File: src/rtl/axis_video_pattern_gen.sv
// AXI4-Stream video test-pattern master: solid, ramp, grid and colour-bar frames
// with SOF/EOL sideband, exact backpressure handling and an idle gap between frames.
module axis_video_pattern_gen #(
   parameter int unsigned WIDTH       = 1920,
   parameter int unsigned HEIGHT      = 1080,
   parameter int unsigned DATA_WIDTH  = 24,
   parameter int unsigned COORD_WIDTH = 16,
   parameter int unsigned GAP_CYCLES  = 16,
   parameter int unsigned GRID_SHIFT  = 5,
   parameter logic [23:0] SOLID_COLOR = 24'h808080
) (
   input  logic                  clk,
   input  logic                  rst,
   input  logic                  enable,
   input  logic [1:0]            pattern_sel,
   output logic [DATA_WIDTH-1:0] m_axis_tdata,
   output logic                  m_axis_tvalid,
   output logic                  m_axis_tlast,
   output logic                  m_axis_tuser,
   input  logic                  m_axis_tready,
   output logic                  frame_done,
   output logic [15:0]           frame_count
);

   localparam logic [COORD_WIDTH-1:0] X_LAST   = COORD_WIDTH'(WIDTH - 1);
   localparam logic [COORD_WIDTH-1:0] Y_LAST   = COORD_WIDTH'(HEIGHT - 1);
   localparam logic [COORD_WIDTH-1:0] BAR_LAST = COORD_WIDTH'(WIDTH / 8 - 1);
   localparam logic [15:0]            GAP_LIM  = 16'(GAP_CYCLES);

   typedef enum logic [1:0] {
      S_IDLE,
      S_ACTIVE,
      S_GAP
   } state_t;

   state_t                 state_q, state_d;
   logic [COORD_WIDTH-1:0] x_q, x_d;
   logic [COORD_WIDTH-1:0] y_q, y_d;
   logic [COORD_WIDTH-1:0] barcnt_q, barcnt_d;
   logic [2:0]             bar_q, bar_d;
   logic [15:0]            gap_q, gap_d;
   logic [1:0]             pat_q, pat_d;
   logic [23:0]            tdata_q, tdata_d;
   logic                   tvalid_q, tvalid_d;
   logic                   tlast_q, tlast_d;
   logic                   tuser_q, tuser_d;
   logic                   frame_done_q, frame_done_d;
   logic [15:0]            frame_count_q, frame_count_d;
   logic                   start;
   logic                   load;
   logic                   grid_hit;
   logic [23:0]            pix;

   always_ff @(posedge clk) begin
      if (rst) begin
         state_q       <= S_IDLE;
         x_q           <= '0;
         y_q           <= '0;
         barcnt_q      <= '0;
         bar_q         <= '0;
         gap_q         <= '0;
         pat_q         <= '0;
         tdata_q       <= '0;
         tvalid_q      <= 1'b0;
         tlast_q       <= 1'b0;
         tuser_q       <= 1'b0;
         frame_done_q  <= 1'b0;
         frame_count_q <= '0;
      end else begin
         state_q       <= state_d;
         x_q           <= x_d;
         y_q           <= y_d;
         barcnt_q      <= barcnt_d;
         bar_q         <= bar_d;
         gap_q         <= gap_d;
         pat_q         <= pat_d;
         tdata_q       <= tdata_d;
         tvalid_q      <= tvalid_d;
         tlast_q       <= tlast_d;
         tuser_q       <= tuser_d;
         frame_done_q  <= frame_done_d;
         frame_count_q <= frame_count_d;
      end
   end

   // Sequencing: decides the coordinates of the next presented pixel.
   always_comb begin
      state_d       = state_q;
      x_d           = x_q;
      y_d           = y_q;
      barcnt_d      = barcnt_q;
      bar_d         = bar_q;
      gap_d         = gap_q;
      pat_d         = pat_q;
      tvalid_d      = tvalid_q;
      frame_done_d  = 1'b0;
      frame_count_d = frame_count_q;
      start         = 1'b0;
      load          = 1'b0;
      unique case (state_q)
         S_IDLE: begin
            if (enable) start = 1'b1;
         end
         S_ACTIVE: begin
            if (tvalid_q && m_axis_tready) begin
               if (x_q == X_LAST && y_q == Y_LAST) begin
                  // The frame_done cycle is the first idle cycle of the gap.
                  state_d       = S_GAP;
                  gap_d         = 16'd1;
                  tvalid_d      = 1'b0;
                  frame_done_d  = 1'b1;
                  frame_count_d = frame_count_q + 1'b1;
               end else begin
                  load = 1'b1;
                  if (x_q == X_LAST) begin
                     x_d      = '0;
                     y_d      = y_q + 1'b1;
                     barcnt_d = '0;
                     bar_d    = '0;
                  end else begin
                     x_d = x_q + 1'b1;
                     if (barcnt_q == BAR_LAST) begin
                        barcnt_d = '0;
                        bar_d    = bar_q + 1'b1;
                     end else begin
                        barcnt_d = barcnt_q + 1'b1;
                     end
                  end
               end
            end
         end
         S_GAP: begin
            if (gap_q >= GAP_LIM) begin
               if (enable) start = 1'b1;
               else        state_d = S_IDLE;
            end else begin
               gap_d = gap_q + 1'b1;
            end
         end
         default: state_d = S_IDLE;
      endcase
      if (start) begin
         state_d  = S_ACTIVE;
         pat_d    = pattern_sel;
         x_d      = '0;
         y_d      = '0;
         barcnt_d = '0;
         bar_d    = '0;
         gap_d    = '0;
         tvalid_d = 1'b1;
         load     = 1'b1;
      end
   end

   always_comb begin
      grid_hit = (x_d[GRID_SHIFT-1:0] == '0) || (y_d[GRID_SHIFT-1:0] == '0) ||
                 (x_d == X_LAST) || (y_d == Y_LAST);
      pix = SOLID_COLOR;
      unique case (pat_d)
         2'd0: pix = SOLID_COLOR;
         2'd1: pix = {x_d[7:0], y_d[7:0], x_d[7:0] + y_d[7:0]};
         2'd2: pix = grid_hit ? 24'hFFFFFF : 24'h000000;
         2'd3: begin
            unique case (bar_d)
               3'd0: pix = 24'hFFFFFF;
               3'd1: pix = 24'hFFFF00;
               3'd2: pix = 24'h00FFFF;
               3'd3: pix = 24'h00FF00;
               3'd4: pix = 24'hFF00FF;
               3'd5: pix = 24'hFF0000;
               3'd6: pix = 24'h0000FF;
               3'd7: pix = 24'h000000;
               default: pix = 24'h000000;
            endcase
         end
         default: pix = SOLID_COLOR;
      endcase
   end

   // Beat registers only move on a load, so they hold under backpressure.
   always_comb begin
      tdata_d = tdata_q;
      tlast_d = tlast_q;
      tuser_d = tuser_q;
      if (load) begin
         tdata_d = pix;
         tlast_d = (x_d == X_LAST);
         tuser_d = (x_d == '0) && (y_d == '0);
      end else if (frame_done_d) begin
         tlast_d = 1'b0;
         tuser_d = 1'b0;
      end
   end

   assign m_axis_tdata  = DATA_WIDTH'(tdata_q);
   assign m_axis_tvalid = tvalid_q;
   assign m_axis_tlast  = tlast_q;
   assign m_axis_tuser  = tuser_q;
   assign frame_done    = frame_done_q;
   assign frame_count   = frame_count_q;

endmodule

File: config.mk
export PLATFORM = asap7
export DESIGN_NAME = axis_video_pattern_gen
export DESIGN_NICKNAME = d
export VERILOG_FILES = /design/src/rtl/axis_video_pattern_gen.sv
export SDC_FILE = /design/constraint.sdc
export NUM_CORES = 1
export LEC_CHECK = 0
export ABC_AREA = 1
export BUFFER_PORTS_ARGS = -buffer_cell BUFx2_ASAP7_75t_R
export CAP_MARGIN = 5
export CORE_MARGIN = 1
export CORE_UTILIZATION = 30
export CORNER = BC
export CTS_BUF_LIST = BUFx4_ASAP7_75t_R BUFx8_ASAP7_75t_R
export CTS_CLUSTER_SIZE = 16
export DETAILED_ROUTE_END_ITERATION = 12
export PLACE_DENSITY = 0.51
export SYNTH_ARGS = -nofsm -noshare
export SYNTH_HDL_FRONTEND = slang
export SYNTH_SLANG_ARGS = --single-unit
File: constraint.sdc
# times in ps, capacitances in fF
create_clock -name clk -period 285 [get_ports clk]
set_input_delay 14.25 -clock clk [delete_from_list [all_inputs] [get_ports clk]]
set_output_delay 14.25 -clock clk [all_outputs]
set_load 2 [all_outputs]
==> reports/results.ini, run 1 <==
[run_status]
status = finished, violations left
violations = negative setup slack

[grt]
grt_max_degree = 30
grt.overflow.total = 0
grtUsageTotal_pct = 7.077
grt_pass1_vias = 8153
grt_pass1_wl_mm = 4.088

[timing]
worst_pin_slew_ps = 85.94
min_period_ps = 300.5
hold_viol = 0
maxSlewViolCount = 0
fmaxAchievable_mhz = 3328
max_slew_margin_pct = 73.14
rsz0062_at_grt = yes
setup_ws_ps = -15.47
setup_viol = 25
period_share_pct = 105.4
finalClockSkew_ps = 4.224

[die]
design.die.area_um2 = 449.0
ios = 50
die_h_um = 21.19
chipWidth_um = 21.19
core_area_um2 = 361.3
start_util_pct = 30.58
rows = 70

[layout]
final_common_cell = BUFx3
most-common-layout-cells = 219 x BUFx3, 146 x INVx1, 114 x NOR2x1
fin_area_um2 = 144.8
area_growth_pct = 31.07
diodes = 0
drive_gt1_share_pct = 41.12
finalNetCount = 1252
final_cells = 1395

[logic_synthesis]
yosysTopAreaCellShare_pct = 30.36
yosysSeqAreaShare_pct = 30.36
ys_types = 36
syn_area_um2 = 110.5
synth_cells = 960
ys_top_cells_by_area = DFFHQNx1 30%, NOR2x1 9.6%, AOI21x1 7.5%, NAND2x1 7.4%, INVx1 6.3%
yosys.area.top_type = DFFHQNx1
syn_area_per_cell_um2 = 0.1151
synth_nets = 967
synth_warnings = 1
synth-seq-cells = 115

[clock_network]
cts_tree = done
numCtsBuffers = 17
cts_num_sinks = 115
clk_pin_slew_ps = 11
clock_path_buffers = 2
clk_latency_ps = 58
cts_root_buf = BUFx4
htree_num_levels = 4

[critical_path]
crit_path_end_kind = flop
startpoint_type = flop
worst-endpoint-arrival_ps = 348
critPathMaxFanout = 4
path_class = reg2reg
cp.required_ps = 332

[route]
ant_nets = 0
wire_per_inst_um = 1.847
totalWireLength_mm = 2.577
vias = 8628
drt_first_pass_iters = 4
route.detailed.drc = 0
dr.first_iter.drc_count = 151
viasPerCell = 6.185

[place]
dp_hpwl_mm = 2.032
dpl_cell_area_um2 = 134.6
portBuffers = 49
dp_cells = 1323
place.gp.congestion = 0.5568

[power_and_ir_drop]
ir_drop_mv = 3.132
p_leak_nw = 105.9
power_density_mw_per_mm2 = 9962
p_total_w = 0.001442

[flow_run]
cap_violations = 0

[min_path]
hold_path.class = in2reg

==> worst max-delay path, cell delays in order (launching register included) <==
cell and delay [ps]:
DFFHQNx2 50, NOR2x2 20, INVx2 11, NOR2x1 9
NAND2x1 14, NOR3x2 17, BUFx6f 17, NAND3x2 15
AOI21x1 17, BUFx3 19, NOR2x1 9, INVx1 9
NAND2x1 11, OAI21x1 12, NAND2x1 18, NAND2x1 10
AOI21x1 10, NAND2x1 9, AOI21x1 8
==> stage by stage <==
stage / utilization [%] / hold WS, ps / worst slack (ps) / TNS [ps]
floorplan: - / 31.07 / -24.01 / -561.1
global placement: 37.26 / 37.31 / -26.40 / -663.5
detailed placement: 37.26 / 37.70 / -24.85 / -632.0
CTS: 39.77 / 1.754 / -17.30 / -393.7
global route: 40.08 / 2.562 / -28.33 / -674.8
finish: 40.08 / 4.608 / -15.47 / -325.9
==> registers in the layout, summed over array words and instances, names as in the netlist <==
name / flops
state_q: 2
bar_q: 3
x_q: 16
y_q: 16
frame_done: 1
m_axis_tvalid: 1
m_axis_tlast: 1
gap_q: 16
m_axis_tuser: 1
pat_q: 2
frame_count: 16
barcnt_q: 16
m_axis_tdata: 24
==> cell usage after synthesis <==
cell type / n
INVx1: 159
DFFHQNx1: 115
BUFx6f: 1
AO21x1: 55
AND4x1: 12
OR3x1: 1
XOR2x2: 8
OA211x2: 15
NAND2x1: 94
OAI21x1: 34
NOR3x2: 1
INVx3: 1
AOI211x1: 3
NOR2x1: 121
BUFx3: 4
NOR2x2: 15
XNOR2x2: 3
NAND2x2: 4
AND3x1: 48
BUFx2: 25
NAND3x1: 22
NAND3x2: 2
OR4x1: 13
OA21x2: 30
FAx1: 1
OR2x2: 3
BUFx4f: 1
AND2x2: 64
AND5x1: 4
AO32x1: 3
INVx2: 5
BUFx5: 1
OAI22x1: 5
NOR3x1: 14
OR5x1: 2
AOI21x1: 71
==> power breakdown <==
group | internal, W | switching, W | leakage [nW] | total [W]
Clock | 0.000357 | 0.000243 | 3.56 | 0.000600
Sequential | 0.000631 | 0.00000891 | 19.2 | 0.000640
Combinational | 0.0000899 | 0.000113 | 83.2 | 0.000203
==> final timing paths <==
kind,from,to,slack [ps],cells past startpoint
max,x_q[5],m_axis_tdata[5],-15,18
max reg2reg,x_q[5],m_axis_tdata[5],-15,18
min reg2reg,barcnt_q[15],barcnt_q[15],38,1
min,pattern_sel[1],pat_q[1],5,5
==> kinds of logic after synthesis <==
logic type | Yosys count | synth area share, %
simple gates | 420 | 37.68
fa+ha+maj | 1 | 0.1848
flops | 115 | 30.36
buf+inv | 197 | 8.935
xor+xnor | 11 | 1.597
compound gates | 216 | 21.25
==> layout make-up <==
type / count / area (um2)
Clock buffer: 24 / 3.907
Clock inverter: 5 / 0.3353
Fill cell: 1883 / 216.5
Inverter: 165 / 7.538
Multi-Input combinational cell: 648 / 68.48
Sequential cell: 115 / 33.64
Tap cell: 140 / 4.082
Timing Repair Buffer: 298 / 26.81
==> metal layers <==
metal	routed length [um]	share of wire (%)	track usage, %
M6	0	0	0
M7	0	0	0
M3	1237	48	13.76
M2	1190	46	17.69
M5	23	0.89	1.120
M4	126	4.9	1.747
==> repair_timing <==
| item | 4_1_cts | 5_1_grt |
|---|---|---|
| endpoints found under the hold margin | 12 | 0 |
| pin swaps | 40 | 29 |
| cloned | 1 | 0 |
| endpoints found under the setup margin | 28 | 31 |
| setup buffers | 30 | 8 |
| hold buffers | 4 | 0 |
| resized for setup | 32 | 10 |
No activity file was read; power rests on OpenSTA's default activity.
==> inputs of run 2 (changes only) <==
- HOLD_SLACK_MARGIN: not set -> 6.0
- PLACE_DENSITY: 0.51 -> 0.56
==> run 2 against run 1 <==
  * The flow still finishes with violations (negative setup slack)
  * Sequential cell count is the same
  * First-iteration DRC count shrank 36%
  * Critical path depth did not move
  * Final area fell by 1.0%
  * Sequential share of layout area grew 0.23 points
  * Highest routed layer unchanged
==> reports/results.ini, run 2 (synthesized netlist as in run 1, its figures left out) <==
[run_status]
status = finished, violations left
violations = negative setup slack

[die]
rows = 70  ; unchanged
design.die.area_um2 = 449.0  ; unchanged
chipWidth_um = 21.19  ; unchanged
ios = 50  ; unchanged
die_h_um = 21.19  ; unchanged
core_area_um2 = 361.3  ; unchanged
start_util_pct = 30.58  ; unchanged

[min_path]
hold_end = state_q[1]
hp-start = enable
hold_path.class = in2reg
whs_path_depth = 5  ; unchanged

[route]
route.detailed.drc = 0  ; unchanged
dr_wl_m3_mm = 1.209  ; -2.3%
dr.first_iter.drc_count = 96  ; -36%
vias = 8633  ; +0.058%
viasPerCell = 6.206  ; +0.35%
drt_first_pass_iters = 3  ; -1
wire_per_inst_um = 1.821  ; -1.4%
totalWireLength_mm = 2.533  ; -1.7%
wl_m4_um = 150  ; +19%
ant_nets = 0  ; unchanged
wl_m2_mm = 1.146  ; -3.7%

[critical_path]
startpoint_type = flop
timing.rr.end = m_axis_tdata[13]
path_class = reg2reg
cp.required_ps = 339  ; +7 ps
worst-endpoint-arrival_ps = 358  ; +10 ps
rr_worst_depth = 18  ; unchanged
r2r_slack_ps = -19  ; -4 ps
crit_path_end_kind = flop
reg2reg_from = x_q[4]
critPathMaxFanout = 8  ; +4

[clock_network]
cts_num_sinks = 115  ; unchanged
clock_path_buffers = 2  ; unchanged
clk_pin_slew_ps = 12  ; about the same
htree_num_levels = 4  ; unchanged
cts_root_buf = BUFx4
numCtsBuffers = 17  ; unchanged
clk_latency_ps = 59  ; about the same
cts_tree = done

[grt]
grt_pass1_vias = 8155  ; +0.025%
grt_max_degree = 30  ; unchanged
grt.overflow.total = 0  ; unchanged
grtUsageTotal_pct = 7.022  ; -0.055 points
grt_pass1_wl_mm = 4.050  ; -0.93%

[timing]
setup_viol = 30  ; +20%
finalClockSkew_ps = 4.619  ; +0.3953 ps
setup_ws_ps = -19.15  ; -3.684 ps
fmaxAchievable_mhz = 3288  ; -1.2%
rsz0062_at_grt = yes
hold_ws_ps = 10.31  ; +5.705 ps
hold_viol = 0  ; unchanged
min_period_ps = 304.2  ; +3.684 ps
max_slew_margin_pct = 70.13  ; -3.0 points
maxSlewViolCount = 0  ; unchanged
period_share_pct = 106.7  ; +1.3 points
worst_pin_slew_ps = 95.60  ; +9.655 ps

[layout]
final_common_cell = BUFx3
finalNetCount = 1245  ; -0.56%
diodes = 0  ; unchanged
largest_reg_flops = 24  ; unchanged
drive_gt1_share_pct = 40.13  ; -0.99 points
area_growth_pct = 29.76
most-common-layout-cells = 217 x BUFx3, 151 x INVx1, 115 x NOR2x1

[place]
portBuffers = 49  ; unchanged
dp_hpwl_mm = 1.994  ; -1.9%
place.gp.congestion = 0.5658  ; +1.6%

[power_and_ir_drop]
p_total_w = 0.001435  ; -0.50%
ir_drop_mv = 3.253  ; +3.9%
power_density_mw_per_mm2 = 10010  ; +0.50%
p_leak_nw = 104.7  ; -1.1%

[flow_run]
cap_violations = 0  ; unchanged

[run 2: worst max-delay path by stage]
stage	startpoint	slack (ps)	cells after the start	endpoint
2_1_floorplan	x_q[0]	-24	15	m_axis_tdata[10]
3_3_place_gp	x_q[7]	-31	17	m_axis_tdata[6]
3_5_place_dp	x_q[6]	-31	15	m_axis_tdata[4]
4_1_cts	x_q[4]	-14	16	m_axis_tdata[5]
5_1_grt	x_q[2]	-29	19	m_axis_tdata[21]
6_report	x_q[4]	-19	18	m_axis_tdata[13]
[run 2: what timing repair did]
action | CTS | global route
endpoints found under the hold margin | 5 | 0
gates resized for setup | 26 | 4
setup buffers | 33 | 7
hold buffers | 5 | 0
pin swaps | 56 | 24
setup endpoints to repair | 31 | 31
[run 2: layout make-up]
cell class / instances / area, um2
clock inverter: 10 / 0.6707
timing repair buffer: 291 / 25.78
sequential: 115 / 33.64
fill: 1846 / 217.9
inverter: 165 / 7.480
tap: 140 / 4.082
multi-input combinational: 648 / 68.00
clock buffer: 22 / 3.703
[run 2: per-stage QoR]
stage | utilization (%) | std cells | area, um2 | setup slack (ps) | TNS (ps)
detailed placement | 37.01 | 1316 | 133.7 | -31.21 | -789.2
global route | 39.68 | 1391 | 143.4 | -28.61 | -794.7
CTS | 39.45 | 1386 | 142.5 | -13.60 | -296.6
global placement | 37.01 | 1316 | 133.7 | -30.71 | -786.8
finish | 39.68 | 1391 | 143.4 | -19.15 | -488.0
floorplan | - | 960 | 110.7 | -24.01 | -561.1
[run 2: worst max-delay path, cell delays in order, from the launching register on]
cell and delay (ps):
DFFHQNx2 47, BUFx6f 16, NOR2x2 10, INVx2 10
NOR2x1 9, NAND2x1 16, NOR3x2 16, AOI21x1 24
BUFx3 20, AOI21x1 10, NAND2x1 13, NOR2x1 9
NAND2x1 12, NOR2x1 14, NOR2x1 11, AOI21x1 10
BUFx6f 16, NOR2x2 19, AOI21x1 11
[run 2: where the power goes]
part           total, W  internal [W]  leakage [nW]  switching [W]
clock network  0.000604      0.000347          3.62       0.000257
logic          0.000192     0.0000822          81.9       0.000109
registers      0.000640      0.000631          19.2     0.00000881
[run 2: routing by layer]
layer | global-route usage (%) | part of all wire (%)
M2 | 17.25 | 45
M3 | 13.80 | 48
M4 | 1.816 | 5.9
M5 | 1.165 | 1.0
M6 | 0 | 0
M7 | 0 | 0
